**config.mk**
```make
export PLATFORM = ihp-sg13g2
export DESIGN_NAME = alu_seq
export DESIGN_NICKNAME = d
export VERILOG_FILES = /design/src/rtl/alu_seq.sv
export SDC_FILE = /design/constraint.sdc
export NUM_CORES = 1
export LEC_CHECK = 0
export ABC_CLOCK_PERIOD_IN_PS = 1100
export BUFFER_PORTS_ARGS = -buffer_cell sg13g2_buf_4
export CORE_ASPECT_RATIO = 0.6
export CORE_MARGIN = 24
export CORE_UTILIZATION = 44
export CTS_BUF_LIST = sg13g2_buf_16
export DETAILED_ROUTE_END_ITERATION = 7
export PLACE_DENSITY_LB_ADDON = 0.05
export SLEW_MARGIN = 20
export SYNTH_ARGS = -nofsm -noshare
export SYNTH_HDL_FRONTEND = slang
export SYNTH_SLANG_ARGS = --single-unit
```
**constraint.sdc**
```tcl
create_clock -name clk -period 1.1 [get_ports clk]
set_input_delay 0.165 -clock clk [delete_from_list [all_inputs] [get_ports clk]]
set_output_delay 0.165 -clock clk [all_outputs]
set_load 0.02 [all_outputs]
```
**src/rtl/alu_seq.sv**
```systemverilog
// alu_seq: sequencer that drives an external ALU, repeating an op cmd_rep+1 times into acc.
// Define ALU_SEQ_FLAGS_EN to enable the flag_z/flag_n status outputs.
module alu_seq #(
  parameter int WIDTH = 16
) (
  input  logic             clk,
  input  logic             rst,
  input  logic             cmd_valid,
  output logic             cmd_ready,
  input  logic             cmd_load,
  input  logic [2:0]       cmd_op,
  input  logic [WIDTH-1:0] cmd_data,
  input  logic [3:0]       cmd_rep,
  output logic [WIDTH-1:0] alu_a,
  output logic [WIDTH-1:0] alu_b,
  output logic [2:0]       alu_sel,
  input  logic [WIDTH-1:0] alu_result,
  output logic [WIDTH-1:0] acc,
  output logic             busy,
  output logic             done,
  output logic             flag_z,
  output logic             flag_n
);
  typedef enum logic [1:0] {IDLE, EXEC, DONE} state_t;
  state_t state, state_nx;
  logic [WIDTH-1:0] b_q;
  logic [2:0] op_q;
  logic [3:0] cnt;
  logic xfer;
  assign xfer = cmd_valid & cmd_ready;
  always_ff @(posedge clk or posedge rst)
    if (rst) state <= IDLE;
    else state <= state_nx;
  always_comb
    state_nx = state == IDLE ? (xfer ? (cmd_load ? DONE : EXEC) : IDLE)
             : state == EXEC ? (cnt == 4'd0 ? DONE : EXEC)
             : IDLE;
  always_comb begin
    cmd_ready = state == IDLE;
    busy      = state != IDLE;
    done      = state == DONE;
    alu_a     = acc;
    alu_b     = state == EXEC ? b_q : '0;
    alu_sel   = state == EXEC ? op_q : 3'd0;
  end
  // xfer can only happen in IDLE, so it never collides with the EXEC update
  always_ff @(posedge clk or posedge rst)
    if (rst) begin
      acc  <= '0;
      b_q  <= '0;
      op_q <= '0;
      cnt  <= '0;
    end else if (xfer) begin
      if (cmd_load) acc <= cmd_data;
      else begin
        op_q <= cmd_op;
        b_q  <= cmd_data;
        cnt  <= cmd_rep;
      end
    end else if (state == EXEC) begin
      acc <= alu_result;
      if (cnt != 4'd0) cnt <= cnt - 4'd1;
    end
`ifdef ALU_SEQ_FLAGS_EN
  assign flag_z = acc == '0;
  assign flag_n = acc[WIDTH-1];
`else
  assign flag_z = 1'b0;
  assign flag_n = 1'b0;
`endif
endmodule

```
---- Yosys cells after proc, flatten, opt, wreduce, memory -nomap -nowiden ----
Cells that the tools add are included.
word-level totals
  flip-flop bits (word level) ............. 41
  input bits .............................. 43
  output and inout bits ................... 56
  logic and storage cells ................. 35
cells by class
  add/subtract/negate cells ............... 1
  equality and inequality tests ........... 4
  muxes and demuxes ....................... 14
  bitwise gates (word level) .............. 2
  reduce and logical (&&, ||, !) cells .... 9
operator list
  kind                                                                    count
  16-bit 2-to-1 mux                                                       4
  4-bit 2-to-1 mux                                                        4
  2-bit 2-to-1 mux                                                        5
  2-bit nonzero test                                                      3
  4-bit logical NOT                                                       1
  2-bit != test (second input constant)                                   2
  2-bit AND reduction                                                     2
  4-bit nonzero test                                                      1
  4-bit by 1-bit subtractor with 4-bit output (second input constant)     1
  3-bit 2-to-1 mux                                                        1
  3-bit AND reduction                                                     1
  2-bit by 1-bit equality test with 1-bit output (second input constant)  1
  2-bit equality test (second input constant)                             1
  2-bit logical NOT                                                       1
  1-bit bitwise AND                                                       1
  1-bit NOT                                                               1

---- Logic depth before layout (Yosys ltp) ----
Gate-level depths: netlist (run 1).
  depth in word-level cells ............... 4
  depth in mapped cells ................... 7
  mapped depth without buffers ............ 5

---- Least setup slack after synthesis (run 1) ----
Ideal clock, no wire load.
  kind .................................... flip-flop to flip-flop
  start point ............................. reg state[1]
  end point ............................... reg acc[0]
  library setup time ...................... 122 ps
  data arrival time ....................... 949 ps
  data required time ...................... 978 ps
  slack ................................... 28 ps
  stages on the path, launching flop included .. 8
  path buffers ............................ 2
  clock period less this slack ............ 1072 ps
  path through ............................ dfrbpq_1 > or2_2 > inv_4 > and2_2 > buf_8 > buf_16 > mux2_1 > mux2_1
between the ends
  word-level cells in the longest chain between the ends .. 4
  elaborated cells between the ends (all ways) .. 7
  classes of those cells .................. 2 x eq/ne; 1 x mux; 1 x bitwise; 3 x reduce/logical
RTL lines
  what                                                                  line  text
  from (decl)                                                           25    state_t state, state_nx;
  from (signal assigned)                                                33    else state <= state_nx;
  2-bit logical NOT *                                                   39    cmd_ready = state == IDLE;
  named net cmd_ready                                                   9     output logic cmd_ready,
  1-bit bitwise AND *                                                   30    assign xfer = cmd_valid & cmd_ready;
  2-bit != test (no line) / 2-bit nonzero test (equally long branches)  -
  2-bit AND reduction (no line)                                         -
  to (signal assigned)                                                  54    if (cmd_load) acc <= cmd_data;
  to (signal assigned)                                                  61    acc <= alu_result;
  to (decl)                                                             18    output logic [WIDTH-1:0] acc,
Mark *: on every way through the listed nets, which the timed path passes. The rest lies on a longest branch.
A chain may end at the register's enable or synchronous reset.

---- Worst setup path in the final report (run 1) ----
  start point ............................. reg state[1]
  end point ............................... out alu_b[4]
between the ends
  word-level cells in the longest chain between the ends .. 2
RTL lines
  what                                            line  text
  2-bit by 1-bit equality test with 1-bit output  43    alu_b = state == EXEC ? b_q : '0;
  16-bit 2-to-1 mux                               43
  to (decl)                                       15    output logic [WIDTH-1:0] alu_b,
Every way passes these cells.

==> results.sh, run 1 <==
export IMPL_ys_ff_latch=41
export IMPL_drv_fanout=0
export IMPL_die_w_microns=168
export IMPL_sw_frac_of_total_pct=26.1
export IMPL_cts_tree="done"
export IMPL_clk_latency_ns=0.16
export IMPL_cts_hold_buf=0
export IMPL_avgSynthCellArea_sq_um=21.2
export IMPL_maxCapViolCount=0
export IMPL_place_gp_congestion=0.538
export IMPL_worstMarginPinSlew_ns=0.218
export IMPL_wl_metal4_microns=9
export IMPL_grt_pass1_wl_microns=12700
export IMPL_grt_overflow=0
export IMPL_num_fill_cells=367
export IMPL_fmax_ghz=0.975
export IMPL_final_cell_mix="buf_4 (98), mux2_1 (46), dfrbpq_1 (39), and2_1 (18), inv_1 (11)"
export IMPL_finalNonFillerCells=291
export IMPL_final_common_cell="buf_4"
export IMPL_worstRegToRegCells=6
export IMPL_clock_power_share_pct=20.1
export IMPL_drt_initial_drc_count=56
export IMPL_syn_instance_count=178
export IMPL_fp_dieH_microns=120
export IMPL_ys_seq_area_share_pct=53.2
export IMPL_antenna_found_initial=0
export IMPL_min_period_ns=1.03
export IMPL_yosysTopAreaCell="dfrbpq_1"
export IMPL_num_antenna_cells=0
export IMPL_cts_sinks=41
export IMPL_grt_pass1_vias=1749
export IMPL_drcViolationCount=0
export IMPL_holdPathEnd="cnt[2]"
export IMPL_slew_headroom_pct=91.3
export IMPL_clk_pin_slew_ns=0.02
export IMPL_initial_utilization_pct=46.4
export IMPL_p_seq_share_pct=40.2
export IMPL_hold_class="input pin to flip-flop"
export IMPL_numPortBuffers=96
export IMPL_io_pins=99
export IMPL_wl_metal2_microns=4520
export IMPL_critPathLaunchType="flip-flop"
export IMPL_rrSetupSlack_ns=0.09
export IMPL_synth_area_sq_mm=0.00377
export IMPL_critPathTopFamily="buffers and inverters"
export IMPL_clockBufferDepth=2
export IMPL_p_int_mw=6.22
export IMPL_dp_slack_ns=0.0772
export IMPL_routed_wl_microns=8420
export IMPL_synth_top_cell_area_share_pct=53.2
export IMPL_pwr_share_comb_pct=39.7
export IMPL_drt_wirelength_per_cell_microns=28.9
export IMPL_path_class="flip-flop to output pin"
export IMPL_required_ns=0.94
export IMPL_std_cell_rows=18
export IMPL_fin_setup_tns_ns=0
export IMPL_ys_flop_type="dfrbpq_1"
export IMPL_r2r_start="state[0]"
export IMPL_rsz0062_at_grt="no"
export IMPL_cp_common_cell="buf_8"
export IMPL_ir_drop_mv=23.0
export IMPL_grt_usage_pct=5.89
export IMPL_htree_num_levels=3
export IMPL_vias=1528
export IMPL_layout_drive_gt1_share_pct=46.0
export IMPL_status="finished clean"
export IMPL_coreArea_sq_mm=0.00813
export IMPL_hold_path_startpoint="cmd_rep[2]"
export IMPL_drt_pass1_iterations=3
export IMPL_skew_ns=0.00268
export IMPL_cellLeakagePower_nw=213
export IMPL_period_share_pct=93.2
export IMPL_cts_buffers=9
export IMPL_antenna_left=0
export IMPL_ys_top_cells_by_area="dfrbpq_1 (53%), mux2_1 (22%), and2_1 (4.6%), buf_1 (3.8%), mux2_2 (2.6%)"
export IMPL_area_delta_synth_final_pct=51.2
export IMPL_dp_hpwl_microns=7080
export IMPL_synth_warnings=1
export IMPL_power_density_mw_per_mm2=1480
export IMPL_critPathMaxFanout=7
export IMPL_slew_viol_final=0
export IMPL_setup_ws_ns=0.0746
export IMPL_dp_cells=275
export IMPL_worstPathArrival_ns=0.86
export IMPL_seqCellArea_sq_mm=0.00201
export IMPL_endpoint_kind="output pin"
export IMPL_multi_input_area_sq_mm=0.00144
export IMPL_dr_wl_metal3_microns=3890
export IMPL_p_sw_mw=2.20
export IMPL_ys_types=27
export IMPL_crit_path_cell_trace="buf_8, nor2b_2, buf_8, buf_2, and2_1, buf_4"
export IMPL_crit_buf_inv=4
export IMPL_nets=329
export IMPL_whs_path_depth=3
export IMPL_slowest_stage="dfrbpq_2"
export IMPL_setup_viol=0
export IMPL_die_area_sq_mm=0.0201
export IMPL_slowest_delay_ns=0.18
export IMPL_finalHoldViolCount=0
export IMPL_grt_max_degree=9
export IMPL_regToRegEndpoint="acc[3]"
export IMPL_tap_cells=0
export IMPL_clockRootBuffer="buf_16"
export IMPL_avgViaCountPerCell=5.25
synth_stat cells, types with 3 or more instances:
cell	instances
dfrbpq_1	41
mux2_2	5
buf_8	3
buf_1	20
nor3_1	4
nand3b_1	3
nand2_1	4
nor2_1	5
a21oi_1	5
and2_1	19
inv_1	4
mux2_1	46
power by group through the flow:
stage                     registers [mW]  logic [mW]  clock network [mW]
after floorplan                     3.45        1.73                   0
after global placement              3.38        3.29                   0
after detailed placement            3.39        3.30                   0
after CTS                           3.39        3.37                1.71
after global routing                3.47        3.59                1.78
final                               3.38        3.34                1.69
timing repair:
action,in CTS,in global routing
endpoints found under the setup margin,18,19
setup buffers,1,0
resized for setup,5,7
worst max path at each step:
stage | startpoint | endpoint | depth (start not counted)
detailed placement | state[0] | acc[5] | 6
global placement | state[0] | acc[5] | 6
floorplan | rst | acc[0] | 1
CTS | state[0] | alu_b[11] | 5
global route | state[1] | alu_b[3] | 6
finish | state[1] | alu_b[4] | 6
metrics by stage:
step | util (%) | area, sq um | total power, mW | hold slack [ns]
after global routing | 70.1 | 5700 | 8.84 | 0.176
final | 70.1 | 5700 | 8.42 | 0.195
after CTS | 69.7 | 5670 | 8.47 | 0.187
after detailed placement | 63.8 | 5190 | 6.69 | 0.310
after global placement | 63.8 | 5190 | 6.67 | 0.308
after floorplan | - | 3780 | 5.18 | 0.283
layout make-up:
class,instances,share of cell area (%)
multi-input combinational,105,25.3
clock buffer,9,7.16
tie,2,0.255
clock inverter,7,0.668
inverter,5,0.573
timing repair buffer,122,30.7
sequential,41,35.3
cell families after synthesis:
logic type / after synthesis / share of synthesized area, %
compound gates: 9 / 2.50
buf+inv: 31 / 8.42
flops: 41 / 53.2
mux: 51 / 24.8
other cells: 1 / 0.192
simple gates: 45 / 10.9
per-layer routing:
layer   vias to the layer above  track usage [%]  part of all wire (%)
Metal1                      844                -                     -
Metal2                      682             14.2                    54
Metal3                        2             9.88                    46
Metal4                        0                0                  0.11
Metal5                        -                0                     0
worst register-to-register path, stage by stage, from the launching register on:
cell,delay (ns)
dfrbpq_2,0.19
or2_2,0.15
inv_4,0.04
and2_2,0.11
buf_4,0.12
mux2_1,0.17
mux2_1,0.11
state kept, by name (all words and copies together), names as in the netlist:
signal,flops
acc,16
b_q,16
cnt,4
op_q,3
state,2
Power figures use the tool's default switching activity.
==> run 2: changes to the inputs <==
--- a/config.mk
+++ b/config.mk
@@ -11,9 +11,12 @@
 export CORE_MARGIN = 24
 export CORE_UTILIZATION = 44
 export CTS_BUF_LIST = sg13g2_buf_16
+export CTS_CLUSTER_DIAMETER = 150
 export DETAILED_ROUTE_END_ITERATION = 7
 export PLACE_DENSITY_LB_ADDON = 0.05
+export REMOVE_ABC_BUFFERS = 1
 export SLEW_MARGIN = 20
 export SYNTH_ARGS = -nofsm -noshare
 export SYNTH_HDL_FRONTEND = slang
 export SYNTH_SLANG_ARGS = --single-unit
+export TNS_END_PERCENT = 50
==> run 2 against run 1 <==
Net effect:
- largest power group is now combinational cells
- cell count is 0.34% higher
- routed wire length is 4.6% higher
- critical endpoint is now acc[8]
- utilization is 2.5 points higher
- combinational power is 9.9% higher
- sequential power hardly changed
- register-to-register slack worse by 0.05 ns
- critical path depth stayed put
- global-route usage is 0.14 points higher
- total power is 4.1% higher
==> results.sh, run 2 (synthesis gave the netlist of run 1 again) <==
export IMPL_status="finished clean"
export IMPL_num_antenna_cells=0
export IMPL_clockRootBuffer="buf_16"
export IMPL_drcViolationCount=0
export IMPL_ir_drop_mv=19.6
export IMPL_avgViaCountPerCell=5.25
export IMPL_io_pins=99
export IMPL_power_density_mw_per_mm2=1480
export IMPL_total_power_mw=8.76
export IMPL_top_regs="acc x16, b_q x16, cnt x4"
export IMPL_grt_overflow=0
export IMPL_dp_slack_ns=0.0298
export IMPL_dr_wl_metal3_microns=3890
export IMPL_nets=330
export IMPL_skew_ns=0.00123
export IMPL_grt_max_degree=9
export IMPL_required_ns=1.14
export IMPL_drt_initial_drc_count=74
export IMPL_die_area_sq_mm=0.0201
export IMPL_grt_pass1_wl_microns=13000
export IMPL_grt_pass1_vias=1724
export IMPL_vias=1532
export IMPL_maxCapViolCount=0
export IMPL_final_common_cell="buf_4"
export IMPL_die_w_microns=168
export IMPL_clk_pin_slew_ns=0.02
export IMPL_setup_ws_ns=0.0368
export IMPL_final_cell_mix="buf_4 (83), mux2_1 (46), dfrbpq_1 (40), buf_8 (21), and2_1 (18)"
export IMPL_fmax_ghz=0.941
export IMPL_worstPathArrival_ns=1.11
export IMPL_critPathLaunchType="flip-flop"
export IMPL_fin_setup_tns_ns=0
export IMPL_endpoint_kind="flip-flop"
export IMPL_antenna_found_initial=0
export IMPL_place_gp_congestion=0.547
export IMPL_htree_num_levels=3
export IMPL_clockBufferDepth=2
export IMPL_coreArea_sq_mm=0.00813
export IMPL_slew_headroom_pct=91.2
export IMPL_cts_tree="done"
export IMPL_path_class="flip-flop to flip-flop"
export IMPL_dp_hpwl_microns=7360
export IMPL_cellLeakagePower_nw=209
export IMPL_clk_latency_ns=0.16
export IMPL_stdcell_area_sq_mm=0.00591
export IMPL_setup_viol=0
export IMPL_hold_class="input pin to flip-flop"
export IMPL_std_cell_rows=18
export IMPL_antenna_left=0
export IMPL_tap_cells=0
export IMPL_dpl_instance_area_sq_mm=0.00521
export IMPL_initial_utilization_pct=46.4
export IMPL_finalHoldViolCount=0
export IMPL_routed_wl_microns=8810
export IMPL_wl_metal4_microns=55
export IMPL_rsz0062_at_grt="yes"
export IMPL_cts_sinks=41
export IMPL_critPathMaxFanout=5
export IMPL_cts_buffers=9
export IMPL_drt_wirelength_per_cell_microns=30.2
export IMPL_slew_viol_final=0
export IMPL_timing_hold_ws_ns=0.190
export IMPL_period_share_pct=96.7
export IMPL_area_delta_synth_final_pct=56.6
export IMPL_drt_pass1_iterations=3
export IMPL_fp_dieH_microns=120
export IMPL_worstMarginPinSlew_ns=0.220
export IMPL_grt_usage_pct=6.03
export IMPL_layout_drive_gt1_share_pct=44.9
export IMPL_drv_fanout=0
export IMPL_wl_metal2_microns=4860
export IMPL_numPortBuffers=96
export IMPL_min_period_ns=1.06
[run 2: power breakdown]
group / total (mW) / switching, mW / internal (mW)
clock network: 1.70 / 0.491 / 1.21
registers: 3.39 / 0.344 / 3.05
logic: 3.67 / 1.45 / 2.23
total: 8.76 / 2.28 / 6.48
[run 2: per-stage QoR]
step                      cells  util (%)
after detailed placement    274      64.0
after CTS                   290      70.1
after global placement      274      64.0
after global routing        292      72.6
after floorplan             153         -
final                       292      72.6
[run 2: layout make-up]
cell class	count	area, sq um
Fill cell	343	2230
Sequential cell	41	2010
Timing Repair Buffer	123	1960
Multi-Input combinational cell	105	1440
Clock buffer	9	408
Clock inverter	7	38.1
Inverter	5	32.7
Tie cell	2	14.5
[run 2: worst paths after layout]
| kind | slack (ns) | depth (start not counted) | start | to |
|---|---|---|---|---|
| setup / recovery | 0.04 | 6 | state[0] | acc[8] |
| hold reg to reg | 0.31 | 1 | b_q[5] | b_q[5] |
| hold / removal | 0.19 | 3 | cmd_rep[2] | cnt[2] |
| max in group asynchronous | 0.42 | 4 | rst | op_q[1] |
| setup reg to reg | 0.04 | 6 | state[0] | acc[8] |
| min in group asynchronous | 0.35 | 2 | rst | b_q[15] |
[run 2: metal layers]
metal | global-route usage [%] | vias up | share of wire (%)
Metal5 | 0 | - | 0
Metal1 | - | 848 | -
Metal4 | 0 | 0 | 0.62
Metal3 | 9.82 | 16 | 44
Metal2 | 15.0 | 668 | 55
[run 2: timing repair]
action,CTS,global route
gates cloned,0,0
setup buffers,0,2
gates resized for setup,7,20
hold buffers,0,0
endpoints found under the setup margin,15,22
[run 2: worst max-delay path, cell delays in order (launching register included)]
cell and delay [ns]:
dfrbpq_2 0.18, or2_2 0.15, inv_4 0.04, and2_2 0.16, buf_4 0.13, mux2_2 0.17, mux2_1 0.11
==> run 3: changes to the inputs <==
--- a/config.mk
+++ b/config.mk
@@ -8,7 +8,6 @@
 export ABC_CLOCK_PERIOD_IN_PS = 1100
 export BUFFER_PORTS_ARGS = -buffer_cell sg13g2_buf_4
 export CORE_ASPECT_RATIO = 0.6
-export CORE_MARGIN = 24
 export CORE_UTILIZATION = 44
 export CTS_BUF_LIST = sg13g2_buf_16
 export CTS_CLUSTER_DIAMETER = 150
==> run 3 against run 2 <==
Net effect:
- clock power about the same
- final area down 1.3%
- critical endpoint is now alu_b[10]
- fmax decreased by 2.4%
- critical path depth unchanged
- cell count decreased by 0.34%
- sequential cell count unchanged
- clock skew increased by 0.0020 ns
- largest cell class unchanged
==> results.sh, run 3 (synthesis gave the netlist of run 1 again) <==
export IMPL_drt_wirelength_per_cell_microns=28.5
export IMPL_min_period_ns=1.09
export IMPL_drt_pass1_iterations=4
export IMPL_required_ns=0.94
export IMPL_worstRegToRegCells=6
export IMPL_num_fill_cells=342
export IMPL_clk_pin_slew_ns=0.02
export IMPL_final_cell_mix="buf_4 (83), mux2_1 (46), dfrbpq_1 (40), and2_1 (19), buf_8 (19)"
export IMPL_die_area_sq_mm=0.0165
export IMPL_finalHoldViolCount=0
export IMPL_cellLeakagePower_nw=208
export IMPL_avgViaCountPerCell=5.38
export IMPL_critPathLaunchType="flip-flop"
export IMPL_antenna_left=0
export IMPL_drv_fanout=0
export IMPL_place_gp_congestion=0.566
export IMPL_num_antenna_cells=0
export IMPL_period_share_pct=99.0
export IMPL_clockRootBuffer="buf_16"
export IMPL_io_pins=99
export IMPL_routed_wl_microns=8300
export IMPL_fmax_ghz=0.918
export IMPL_grtUsagemetal2_pct=17.4
export IMPL_grt_usage_pct=7.17
export IMPL_dp_cells=271
export IMPL_fin_setup_tns_ns=0
export IMPL_top_regs="acc x16, b_q x16, cnt x4"
export IMPL_final_common_cell="buf_4"
export IMPL_nets=329
export IMPL_hold_class="input pin to flip-flop"
export IMPL_grt_max_degree=9
export IMPL_use_metal4_pct=0
export IMPL_area_delta_synth_final_pct=54.6
export IMPL_slew_headroom_pct=90.3
export IMPL_coreArea_sq_mm=0.00810
export IMPL_cts_tree="done"
export IMPL_path_class="flip-flop to output pin"
export IMPL_multi_input_area_sq_mm=0.00144
export IMPL_worstPathArrival_ns=0.92
export IMPL_fin_util_pct=72.0
export IMPL_numPortBuffers=96
export IMPL_clk_latency_ns=0.16
export IMPL_std_cell_rows=18
export IMPL_worstMarginPinSlew_ns=0.244
export IMPL_die_w_microns=155
export IMPL_drcViolationCount=0
export IMPL_seqCellArea_sq_mm=0.00201
export IMPL_skew_ns=0.00323
export IMPL_vias=1565
export IMPL_initial_utilization_pct=46.6
export IMPL_status="finished clean"
export IMPL_drt_initial_drc_count=63
export IMPL_cts_sinks=41
export IMPL_dpl_instance_area_sq_mm=0.00513
export IMPL_finalNonFillerCells=291
export IMPL_rsz0062_at_grt="yes"
export IMPL_tap_cells=0
export IMPL_antenna_found_initial=0
export IMPL_ir_drop_mv=13.3
export IMPL_power_density_mw_per_mm2=1500
export IMPL_slew_viol_final=0
export IMPL_clockBufferDepth=2
export IMPL_fp_dieH_microns=107
export IMPL_grt_pass1_vias=1764
export IMPL_grt_metal3_usage_pct=12.0
export IMPL_htree_num_levels=3
export IMPL_layout_drive_gt1_share_pct=44.7
export IMPL_dp_hpwl_microns=6660
export IMPL_busiest_layer="Metal2"
export IMPL_maxCapViolCount=0
export IMPL_grt_overflow=0
export IMPL_cts_buffers=9
export IMPL_grt_pass1_wl_microns=12700
export IMPL_whs_path_depth=3
export IMPL_critPathMaxFanout=8
export IMPL_endpoint_kind="output pin"
export IMPL_stdcell_area_sq_mm=0.00583
export IMPL_setup_viol=0
## run 3: changes by cell type in the layout (fill, tap and decap cells not counted)
cell and change:
buf_1 -1, buf_16 -1, buf_2 +3, and2_1 +1
and2_2 -1, buf_8 -2
## run 3: path summary, 6_finish.rpt
| kind | slack (ns) | endpoint | from |
|---|---|---|---|
| setup / recovery | 0.01 | alu_b[10] | state[0] |
| hold / removal | 0.19 | cnt[1] | cmd_rep[1] |
| setup reg to reg | 0.05 | acc[10] | state[0] |
| hold reg to reg | 0.31 | b_q[12] | b_q[12] |
| max in group asynchronous | 0.47 | cnt[0] | rst |
| min in group asynchronous | 0.32 | b_q[15] | rst |
## run 3: power by group
part	total [mW]	internal, mW	switching (mW)
Sequential	3.39	3.05	0.343
Clock	1.70	1.21	0.489
Combinational	3.65	2.20	1.45
## run 3: layout make-up
type / count / share of cell area (%)
sequential: 41 / 34.5
timing repair buffer: 122 / 32.3
multi-input combinational: 105 / 24.7
clock buffer: 9 / 7.00
clock inverter: 7 / 0.653
inverter: 5 / 0.560
tie: 2 / 0.249
## run 3: metrics by stage
step	hold WS, ns	setup slack, ns	power [mW]
2_1_floorplan	0.283	-0.529	4.96
3_3_place_gp	0.307	0.0769	6.61
3_5_place_dp	0.309	0.0577	6.64
4_1_cts	0.183	0.00621	8.48
5_1_grt	0.177	-0.0429	9.14
6_report	0.194	0.0111	8.73
## run 3: layer usage
metal,wire length (microns),vias to the layer above
Metal3,3730,15
Metal5,0,-
Metal2,4510,698
Metal1,-,852
Metal4,57,0
## run 3: worst max-delay path, stage by stage (launching register included)
cell and delay (ns):
dfrbpq_2 0.19, buf_8 0.07, nor2b_2 0.11, buf_8 0.10, buf_16 0.08, and2_1 0.10, buf_4 0.11
## run 3: timing repair
item	in CTS	in global routing
cloned	0	0
pin swaps	0	1
resized for setup	8	18
hold buffers	0	0
setup buffers	2	2
setup endpoints to repair	15	21
